<file path="src/rtl/trng_health_monitor.sv">
// trng_health_monitor
// Online health tests for raw entropy words: a word-level repetition count
// test (RCT) and a bit-level adaptive proportion test (APT). Words seen during
// the startup windows are tested and dropped; afterwards passing words are
// forwarded through a single output register. Any failure latches a sticky
// alarm that only alarm_clr can release.
module trng_health_monitor #(
  parameter int WIDTH           = 32,
  parameter int RCT_CUTOFF      = 4,
  parameter int APT_WORDS       = 16,
  parameter int APT_LO          = 200,
  parameter int APT_HI          = 312,
  parameter int STARTUP_WINDOWS = 1
) (
  input  logic             clk,
  input  logic             rstn,
  input  logic             enable,
  input  logic             alarm_clr,
  input  logic             in_valid,
  input  logic [WIDTH-1:0] in_data,
  output logic             in_ready,
  output logic             out_valid,
  output logic [WIDTH-1:0] out_data,
  input  logic             out_ready,
  output logic             startup_done,
  output logic             rct_fail,
  output logic             apt_fail,
  output logic             alarm
);

  localparam int RW = $clog2(RCT_CUTOFF) + 1;
  localparam int OW = $clog2(APT_WORDS * WIDTH) + 1;
  localparam int IW = (APT_WORDS > 1) ? $clog2(APT_WORDS) : 1;
  localparam int SW = $clog2(STARTUP_WINDOWS + 1) + 1;

  localparam logic [RW-1:0] RCT_LIMIT  = RW'(RCT_CUTOFF);
  localparam logic [OW-1:0] APT_LO_W   = OW'(APT_LO);
  localparam logic [OW-1:0] APT_HI_W   = OW'(APT_HI);
  localparam logic [IW-1:0] WIN_LAST   = IW'(APT_WORDS - 1);
  localparam logic [SW-1:0] START_WINS = SW'(STARTUP_WINDOWS);

  typedef enum logic [1:0] {
    S_IDLE,
    S_STARTUP,
    S_RUN,
    S_ALARM
  } state_t;

  state_t           state_q, state_d;
  logic [WIDTH-1:0] last_q, last_d;
  logic             have_last_q, have_last_d;
  logic [RW-1:0]    rc_q, rc_d;
  logic [IW-1:0]    win_idx_q, win_idx_d;
  logic [OW-1:0]    ones_q, ones_d;
  logic [SW-1:0]    win_cnt_q, win_cnt_d;
  logic             startup_done_q, startup_done_d;
  logic             rct_fail_q, rct_fail_d;
  logic             apt_fail_q, apt_fail_d;
  logic             out_valid_q, out_valid_d;
  logic [WIDTH-1:0] out_data_q, out_data_d;

  logic [OW-1:0]    word_ones;
  logic [OW-1:0]    ones_total;
  logic [RW-1:0]    rc_next;
  logic             win_last;
  logic             rct_hit;
  logic             apt_hit;
  logic             accept;
  logic             clear_ctx;

  // Number of ones in the incoming word, sized to the window accumulator.
  always_comb begin
    word_ones = '0;
    for (int i = 0; i < WIDTH; i++) begin
      word_ones = word_ones + OW'(in_data[i]);
    end
  end

  // Health-test verdicts for the word currently on in_data, assuming it is accepted.
  always_comb begin
    rc_next    = (have_last_q && (in_data == last_q)) ? (rc_q + RW'(1)) : RW'(1);
    ones_total = ones_q + word_ones;
    win_last   = (win_idx_q == WIN_LAST);
    rct_hit    = (rc_next == RCT_LIMIT);
    apt_hit    = win_last && ((ones_total < APT_LO_W) || (ones_total > APT_HI_W));
  end

  // Next-state, handshake and datapath updates; IDLE and any exit to IDLE wipe the test context.
  always_comb begin
    state_d        = state_q;
    last_d         = last_q;
    have_last_d    = have_last_q;
    rc_d           = rc_q;
    win_idx_d      = win_idx_q;
    ones_d         = ones_q;
    win_cnt_d      = win_cnt_q;
    startup_done_d = startup_done_q;
    rct_fail_d     = rct_fail_q;
    apt_fail_d     = apt_fail_q;
    out_valid_d    = out_valid_q;
    out_data_d     = out_data_q;
    in_ready       = 1'b0;
    accept         = 1'b0;
    clear_ctx      = 1'b0;

    case (state_q)
      S_IDLE: begin
        clear_ctx = 1'b1;
        if (enable) begin
          state_d = S_STARTUP;
        end
      end

      S_STARTUP, S_RUN: begin
        if (state_q == S_STARTUP) begin
          in_ready = 1'b1;
        end else begin
          in_ready = !out_valid_q || out_ready;
        end
        accept = in_valid && in_ready;

        if (state_q == S_RUN && out_valid_q && out_ready) begin
          out_valid_d = 1'b0;
        end

        if (!enable) begin
          state_d   = S_IDLE;
          clear_ctx = 1'b1;
        end else if (accept) begin
          have_last_d = 1'b1;
          last_d      = in_data;
          rc_d        = rc_next;
          if (rct_hit || apt_hit) begin
            rct_fail_d  = rct_fail_q | rct_hit;
            apt_fail_d  = apt_fail_q | apt_hit;
            out_valid_d = 1'b0;
            state_d     = S_ALARM;
          end else begin
            if (win_last) begin
              win_idx_d = '0;
              ones_d    = '0;
              if (state_q == S_STARTUP) begin
                win_cnt_d = win_cnt_q + SW'(1);
                if ((win_cnt_q + SW'(1)) == START_WINS) begin
                  state_d        = S_RUN;
                  startup_done_d = 1'b1;
                end
              end
            end else begin
              win_idx_d = win_idx_q + IW'(1);
              ones_d    = ones_total;
            end
            if (state_q == S_RUN) begin
              out_data_d  = in_data;
              out_valid_d = 1'b1;
            end
          end
        end
      end

      S_ALARM: begin
        out_valid_d = 1'b0;
        if (alarm_clr) begin
          rct_fail_d = 1'b0;
          apt_fail_d = 1'b0;
          state_d    = S_IDLE;
          clear_ctx  = 1'b1;
        end
      end

      default: begin
        state_d = S_IDLE;
      end
    endcase

    if (clear_ctx) begin
      last_d         = '0;
      have_last_d    = 1'b0;
      rc_d           = '0;
      win_idx_d      = '0;
      ones_d         = '0;
      win_cnt_d      = '0;
      startup_done_d = 1'b0;
      out_valid_d    = 1'b0;
    end
  end

  // State and datapath registers with asynchronous active-low reset.
  always_ff @(posedge clk or negedge rstn) begin
    if (!rstn) begin
      state_q        <= S_IDLE;
      last_q         <= '0;
      have_last_q    <= 1'b0;
      rc_q           <= '0;
      win_idx_q      <= '0;
      ones_q         <= '0;
      win_cnt_q      <= '0;
      startup_done_q <= 1'b0;
      rct_fail_q     <= 1'b0;
      apt_fail_q     <= 1'b0;
      out_valid_q    <= 1'b0;
      out_data_q     <= '0;
    end else begin
      state_q        <= state_d;
      last_q         <= last_d;
      have_last_q    <= have_last_d;
      rc_q           <= rc_d;
      win_idx_q      <= win_idx_d;
      ones_q         <= ones_d;
      win_cnt_q      <= win_cnt_d;
      startup_done_q <= startup_done_d;
      rct_fail_q     <= rct_fail_d;
      apt_fail_q     <= apt_fail_d;
      out_valid_q    <= out_valid_d;
      out_data_q     <= out_data_d;
    end
  end

  assign out_valid    = out_valid_q;
  assign out_data     = out_data_q;
  assign startup_done = startup_done_q;
  assign rct_fail     = rct_fail_q;
  assign apt_fail     = apt_fail_q;
  assign alarm        = rct_fail_q | apt_fail_q;

endmodule

</file>
<file path="config.mk">
export PLATFORM = asap7
export DESIGN_NAME = trng_health_monitor
export DESIGN_NICKNAME = d
export VERILOG_FILES = /design/src/rtl/trng_health_monitor.sv
export SDC_FILE = /design/constraint.sdc
export NUM_CORES = 1
export LEC_CHECK = 0
export BUFFER_PORTS_ARGS = -buffer_cell BUFx2_ASAP7_75t_R
export CAP_MARGIN = 20
export CORE_ASPECT_RATIO = 1.25
export CORE_MARGIN = 1
export CORE_UTILIZATION = 60
export CORNER = WC
export DETAILED_ROUTE_END_ITERATION = 12
export PLACE_DENSITY_LB_ADDON = 0.15
export SYNTH_ARGS = -nofsm -noshare
export SYNTH_HDL_FRONTEND = slang
export SYNTH_SLANG_ARGS = --single-unit
</file>
<file path="constraint.sdc">
# times in ps, capacitances in fF
create_clock -name clk -period 1798 [get_ports clk]
set_clock_uncertainty 20 [all_clocks]
set_input_delay 179.8 -clock clk [delete_from_list [all_inputs] [get_ports clk]]
set_output_delay 179.8 -clock clk [all_outputs]
set_load 2 [all_outputs]
</file>
==> results of run 1 <==
critical path, cell delays in order:
cell and delay, ps:
BUFx2 35, FAx1 174, FAx1 87, INVx1 32, FAx1 77, INVx1 35
FAx1 88, INVx1 33, FAx1 89, FAx1 98, FAx1 67, INVx1 29
MAJx2 47, MAJx2 52, MAJx2 55, AO21x1 44, AO21x1 42, AOI221x1 28
AOI22x1 29, OAI21x1 95, BUFx2 111, AO21x1 48, AND3x1 37
cells in the mapped netlist (2+ instances only):
cell type,instances
OR3x1,13
NOR2x1,11
OR4x1,13
NAND2x1,15
OA31x2,4
AO32x1,16
MAJx2,6
AO221x1,3
AND4x1,3
AO21x2,30
OAI21x1,11
OAI22x1,21
FAx1,26
XOR2x2,6
INVx1,119
NOR3x1,3
XNOR2x2,27
AO22x1,7
BUFx3,19
DFFASRHQNx1,90
AO21x1,18
AND3x1,39
AOI211x1,2
BUFx2,32
OA211x2,11
OA21x2,12
OA22x2,3
OR2x2,13
OR5x1,4
AND2x2,10
AOI21x1,3
cells by family after synthesis:
kind of cell | Yosys count
compound gates | 147
xor+xnor | 33
fa+ha+maj | 32
buf+inv | 172
flops | 90
other cells | 1
simple gates | 127
worst max-delay path by stage:
| stage | slack (ps) | cells after the start | endpoint | from |
|---|---|---|---|---|
| after global routing | 146 | 21 | out_data[6] | in_data[1] |
| after floorplan | 357 | 22 | startup_done | in_data[13] |
| after global placement | 158 | 21 | ones_q[4] | in_data[1] |
| after detailed placement | 116 | 21 | ones_q[2] | in_data[1] |
| final | 220 | 23 | out_valid | in_data[1] |
| after CTS | 215 | 21 | ones_q[2] | in_data[1] |
stage by stage:
stage	power, mW	instance area, um^2	std cells
final	0.218	94.9	829
after global routing	0.227	94.9	829
after CTS	0.218	94.9	829
after detailed placement	0.189	92.9	813
after global placement	0.187	92.9	813
after floorplan	0.182	88.7	691
cell type report:
class / instances / area [um^2]
Tap cell: 96 / 2.80
Multi-Input combinational cell: 339 / 41.1
Inverter: 119 / 5.22
Clock inverter: 6 / 0.889
Clock buffer: 10 / 1.12
Sequential cell: 90 / 34.1
Fill cell: 722 / 42.2
Tie cell: 90 / 3.94
Timing Repair Buffer: 79 / 5.79
per-layer routing:
layer / up-vias / wire (um)
M2: 3258 / 561
M3: 370 / 919
M4: 66 / 145
M5: 0 / 66
M6: 0 / 0
M7: - / 0
M1: 2096 / -
flip-flops by register name (all words and copies together), names as in the netlist, 2 cells and up:
| register | count |
|---|---|
| last_q | 32 |
| state_q | 2 |
| rc_q | 3 |
| ones_q | 10 |
| out_data | 32 |
| win_cnt_q | 2 |
| win_idx_q | 4 |
power groups by stage:
stage	Combinational (mW)	Clock (mW)	Sequential [mW]
2_1_floorplan	0.143	0	0.0394
3_3_place_gp	0.145	0	0.0417
3_5_place_dp	0.147	0	0.0419
4_1_cts	0.148	0.0291	0.0409
5_1_grt	0.155	0.0306	0.0412
6_report	0.148	0.0291	0.0409
==> impl_metrics.yaml, run 1 <==
critical_path:
  arrival_ps: 1626
  timing.rr.start: "ones_q[1]"
  r2r_end: "out_data[6]"
  start_kind: "primary input"
  crit_type: "primary input to flip-flop"
  worstPathMaxFanout: 23
  regToRegSetupSlack_ps: 397
  end_kind: "flip-flop"
  cp.required_ps: 1846
  reg2reg_depth: 16
placement:
  numPortBuffers: 75
  gp_congestion: 0.606
  hpwlAfterDp_um: 1300
  pre_cts_slack_ps: 116
sta:
  finalWorstSetupSlack_ps: 220
  tightest_slew_ps: 256
  period_minus_slack_ps: 1578
  finalSetupTns_ps: 0
  hold_ws_ps: 66.1
  hold_viol: 0
  slew_headroom_pct: 19.9
  finalSetupViolCount: 0
  fin_crit_sh_pct: 87.7
  rsz0062_at_grt: "false"
  timing.fmax_ghz: 0.634
  slew_violations: 0
floorplanning:
  die_x_um: 12.6
  coreArea_um2: 137
  die_y_um: 15.3
  start_util_pct: 61.9
  die-area_um2: 193
  ios: 76
  row_count: 48
drt:
  ant_nets: 0
  drtPass1Iterations: 6
  wl_um: 1690
  vias_per_cell: 6.98
  wl_per_cell_um: 2.04
  num_vias: 5790
  drc: 0
  drtIter0Drc: 158
clocking:
  cts_inserted_buffers: 9
  htree_levels: 3
  post-cts-setup-buffers: 0
  cts_resized: 0
  cts.sinks: 90
  clk_pin_slew_ps: 44
  clockRootBuffer: "BUFx4"
  cts_tree: "done"
  clk_latency_ps: 99
  cts_buffer_depth: 2
  postCtsHoldBufs: 0
power_and_ir_drop:
  power_frac_seq_pct: 18.7
  p_leak_nw: 875
  p_switching_mw: 0.0958
  p_sw_share_pct: 43.9
  vdd_ir_drop_max_mv: 2.00
  internal_power_mw: 0.122
  p_comb_share_pct: 68.0
  clock_power_share_pct: 13.3
  powerDensity_nw_per_um2: 2300
logic_synthesis:
  synthAdderAreaFrac_pct: 7.18
  ys_async_sr_fraction_pct: 100
  yosys_warnings: 1
  ys_top_cells_by_area: "DFFASRHQNx1, FAx1, INVx1"
  synth_area_leader_cell: "DFFASRHQNx1"
  synth-xor-area-share_pct: 6.24
  yosysUniqueCellTypes: 43
  synth_ff_type: "DFFASRHQNx1"
  synth-seq-cells: 90
  seq_area_frac_synth_pct: 40.2
  synth_comb_area_leader: "compound AO/OA/AOI/OAI gates"
  synthSimpleGateAreaFrac_pct: 13.9
  synthCells: 602
  yosysTopAreaCellShare_pct: 40.2
  syn_area_um2: 84.8
  synth_compound_area_share_pct: 21.1
  synth.avg_cell_area_um2: 0.141
layout:
  mostFrequentLayoutCells: "INVx1, DFFASRHQNx1, TIEHIx1, BUFx2, AND3x1"
  area_delta_synth_final_pct: 11.9
  nets: 792
  utilization_pct: 69.2
  drive_above_1_share_pct: 30.6
  final_common_cell: "INVx1"
  n_antenna_cell: 0
status:
  status: "complete, no violations"
flow_run:
  cap_violations: 0
hold_path:
  whs_path_depth: 1
  whs_endpoint: "have_last_q"
  worstHoldStart: "have_last_q"
  hold_class: "flip-flop to flip-flop"
grt:
  grt_max_degree: 58
  grt_pass1_vias: 5469
  gr-usage-m3_pct: 24.0
  grt_use_total_pct: 10.9
  grt-ovfl-total: 0
  busiest_layer: "M3"
  use_m2_pct: 23.9
  grt_pass1_wl_um: 2730
  use_m4_pct: 1.81
(Power assumes the default switching activity.)
==> inputs of run 2 (changes only) <==
Settings changed: BUFFER_PORTS_ARGS -buffer_cell BUFx2_ASAP7_75t_R to default, DONT_BUFFER_PORTS from default to 1.
==> impl_metrics.yaml, run 2 (synthesis results as in run 1) <==
layout:
  drive_above_1_share_pct: 22.5
  mostFrequentLayoutCells: "INVx1, DFFASRHQNx1, TIEHIx1, AND3x1, AO21x2"
  seq_area_um2: 34.1
  n_antenna_cell: 0
  nFillCells: 720
  multi_input_area_um2: 41.1
  nets: 716
  final_common_cell: "INVx1"
  fin_cells: 753
  area_delta_synth_final_pct: 4.97
grt:
  grt-ovfl-total: 0
  grt_pass1_wl_um: 2620
  grt_max_degree: 91
  grt_pass1_vias: 5148
  grt_use_total_pct: 10.5
placement:
  pre_cts_slack_ps: 153
  hpwlAfterDp_um: 1270
  dp_cells: 737
  gp_congestion: 0.607
  numPortBuffers: 0
sta:
  timing.fmax_ghz: 0.643
  period_minus_slack_ps: 1555
  hold_viol: 0
  finalSetupTns_ps: 0
  tightest_slew_ps: 263
  finalWorstSetupSlack_ps: 243
  slew_violations: 0
  rsz0062_at_grt: "false"
  fin_crit_sh_pct: 86.5
  slew_headroom_pct: 17.7
  finalSetupViolCount: 0
drt:
  drc: 0
  drtIter0Drc: 151
  drtPass1Iterations: 4
  vias_per_cell: 7.29
  wl_um: 1670
  ant_nets: 0
  wl_per_cell_um: 2.22
  num_vias: 5492
clocking:
  postCtsHoldBufs: 0
  cts_tree: "done"
  clk_pin_slew_ps: 42
  cts_buffer_depth: 2
  cts_inserted_buffers: 9
  cts.sinks: 90
  clk_latency_ps: 96
  htree_levels: 3
  cts_resized: 0
  post-cts-setup-buffers: 0
  clockRootBuffer: "BUFx4"
critical_path:
  worstPathMaxFanout: 30
  cp_common_cell: "FAx1"
  slowest_stage: "FAx1"
  reg2reg_depth: 16
  end_kind: "flip-flop"
  crit_type: "primary input to flip-flop"
  crit_chain: "FAx1 -> FAx1 -> INVx1 -> FAx1 -> INVx1 -> FAx1 -> INVx1 -> FAx1 -> FAx1 -> FAx1 -> FAx1 -> MAJx2 -> MAJx2 -> OA31x2 -> OA31x2 -> OA221x2 -> AOI22x1 -> OA21x2 -> AO21x1 -> OA211x2"
  cpPeakStageDelay_ps: 164
  cp.required_ps: 1843
  start_kind: "primary input"
  arrival_ps: 1600
floorplanning:
  die_x_um: 12.6
  die_y_um: 15.3
  die-area_um2: 193
  row_count: 48
  ios: 76
  start_util_pct: 61.9
  coreArea_um2: 137
status:
  status: "complete, no violations"
hold_path:
  hold_class: "primary input to async pin"
power_and_ir_drop:
  vdd_ir_drop_max_mv: 2.23
  p_leak_nw: 769
  powerDensity_nw_per_um2: 2390
  total_power_mw: 0.213
flow_run:
  cap_violations: 0
## run 2: layout make-up
| type | count | area share (%) |
|---|---|---|
| Multi-Input combinational cell | 339 | 46.1 |
| Sequential cell | 90 | 38.3 |
| Inverter | 119 | 5.86 |
| Tie cell | 90 | 4.42 |
| Tap cell | 96 | 3.14 |
| Clock buffer | 10 | 1.23 |
| Clock inverter | 6 | 0.671 |
| Timing Repair Buffer | 3 | 0.246 |
## run 2: worst paths after layout
kind                                end  slack (ps)         start
max                           ones_q[4]         243    in_data[1]
min                         out_data[3]          25          rstn
min in group clk              out_valid          51        enable
max reg2reg                   ones_q[5]         365     ones_q[1]
min reg2reg                startup_done          65  startup_done
max in group asynchronous     ones_q[5]        1682          rstn
## run 2: layer usage
| metal | wire length [um] | track usage, % | vias up | share of wire (%) |
|---|---|---|---|---|
| M1 | - | - | 1944 | - |
| M2 | 493 | 21.4 | 3088 | 30 |
| M3 | 917 | 24.1 | 398 | 55 |
| M4 | 193 | 2.84 | 62 | 12 |
| M5 | 67 | 2.70 | 0 | 4.0 |
| M6 | 0 | 0 | 0 | 0 |
| M7 | 0 | 0 | - | 0 |
## run 2: report_power, final
| group | switching, mW | internal, mW | total (mW) |
|---|---|---|---|
| sequential | 0.00482 | 0.0360 | 0.0410 |
| combinational | 0.0710 | 0.0729 | 0.144 |
| clock | 0.0170 | 0.0102 | 0.0273 |
| total | 0.0929 | 0.119 | 0.213 |
## run 2: metrics by stage
stage,hold WS (ps),instance area (um^2),util [%]
2_1_floorplan,58.2,88.7,-
3_3_place_gp,66.5,87.4,63.7
3_5_place_dp,66.2,87.4,63.7
4_1_cts,24.0,89.1,64.9
5_1_grt,18.9,89.1,64.9
6_report,24.7,89.1,64.9
## run 2: worst max-delay path, delay by kind of cell
family | cells | cell delay (ps)
adder cells (fa/ha/maj) | 10 | 856
buffers and inverters | 3 | 98
AO/OA/AOI/OAI | 7 | 450
==> inputs of run 3 (changes only) <==
Settings changed: CORE_UTILIZATION 60 to 51.
==> impl_metrics.yaml, run 3 (synthesis results as in run 1) <==
status:
  status: "complete, no violations"
critical_path:
  crit_chain: "FAx1 -> FAx1 -> INVx1 -> FAx1 -> FAx1 -> INVx1 -> FAx1 -> INVx1 -> FAx1 -> MAJx2 -> MAJx2 -> OA31x2 -> OA31x2 -> OA221x2 -> AOI22x1 -> OA21x2 -> AO21x1 -> OA211x2"
  cp_common_cell: "FAx1"
  end_kind: "flip-flop"
  cpPeakStageDelay_ps: 163
  start_kind: "primary input"
  cp.required_ps: 1844
  arrival_ps: 1578
  path_depth: 18
  crit_type: "primary input to flip-flop"
  slowest_stage: "FAx1"
  path_delay_family: "adder cells"
  timing.critical_path.buf_inv: 3
  worstPathMaxFanout: 30
  reg2reg_depth: 16
placement:
  post_dp_cell_area_um2: 87.7
  dp_cells: 747
  pre_cts_slack_ps: 161
  numPortBuffers: 0
  hpwlAfterDp_um: 1290
  gp_congestion: 0.594
sta:
  timing.fmax_ghz: 0.652
  finalSetupViolCount: 0
  finalWorstSetupSlack_ps: 265
  hold_ws_ps: 21.1
  finalSetupTns_ps: 0
  tightest_slew_ps: 258
  hold_viol: 0
  rsz0062_at_grt: "false"
  period_minus_slack_ps: 1533
  fin_crit_sh_pct: 85.2
  slew_violations: 0
  slew_headroom_pct: 19.4
hold_path:
  hold_class: "primary input to async pin"
layout:
  utilization_pct: 54.5
  n_antenna_cell: 0
  fin_cells: 763
  mostFrequentLayoutCells: "INVx1, DFFASRHQNx1, TIEHIx1, AND3x1, AO21x2"
  area_delta_synth_final_pct: 5.72
  nets: 716
  drive_above_1_share_pct: 22.5
  final_common_cell: "INVx1"
  fin_area_um2: 89.7
floorplanning:
  ios: 76
  row_count: 53
  coreArea_um2: 165
  start_util_pct: 51.5
  die-area_um2: 222
  die_x_um: 13.5
  die_y_um: 16.4
drt:
  vias_per_cell: 7.05
  ant_nets: 0
  drtIter0Drc: 195
  wl_um: 1700
  wl_per_cell_um: 2.23
  drc: 0
  drtPass1Iterations: 4
  num_vias: 5380
clocking:
  htree_levels: 3
  cts_buffer_depth: 2
  post-cts-setup-buffers: 0
  cts_inserted_buffers: 9
  cts_tree: "done"
  clk_latency_ps: 98
  cts_resized: 0
  clk_pin_slew_ps: 44
  clockRootBuffer: "BUFx4"
  cts.sinks: 90
  postCtsHoldBufs: 0
grt:
  grt_pass1_vias: 5182
  grt_use_total_pct: 9.61
  grt_max_degree: 91
  grt-ovfl-total: 0
  grt_pass1_wl_um: 2670
flow_run:
  cap_violations: 0
power_and_ir_drop:
  total_power_mw: 0.214
  vdd_ir_drop_max_mv: 2.11
  p_leak_nw: 771
  powerDensity_nw_per_um2: 2380
## run 3: cell type report
type / count / area [um^2]
fillers: 868 / 74.9
multi-input cells: 339 / 41.1
flip-flops and latches: 90 / 34.1
inverters: 119 / 5.22
tie cells: 90 / 3.94
well taps: 106 / 3.09
clock buffers: 11 / 1.27
clock inverters: 5 / 0.773
repair buffers: 3 / 0.219
## run 3: routing by layer
metal | wire, um | part of all wire, % | track usage (%)
M2 | 545 | 32 | 19.8
M4 | 155 | 9.1 | 2.60
M5 | 63 | 3.7 | 2.52
M3 | 934 | 55 | 21.7
M6 | 0 | 0 | 0
M7 | 0 | 0 | 0
## run 3: worst paths after layout
check	start	to	slack, ps
setup reg to reg	ones_q[1]	ones_q[9]	382
max in group asynchronous	rstn	win_idx_q[2]	1695
min in group clk	enable	out_valid	55
hold / removal	rstn	out_data[31]	21
setup / recovery	in_data[1]	ones_q[6]	265
hold reg to reg	startup_done	startup_done	66
## run 3: power breakdown
group          total, mW  internal, mW  leakage [nW]  switching (mW)
logic              0.144        0.0728           562          0.0703
registers         0.0409        0.0360           178         0.00471
clock network     0.0293        0.0117          31.2          0.0176
total              0.214         0.121           771          0.0925
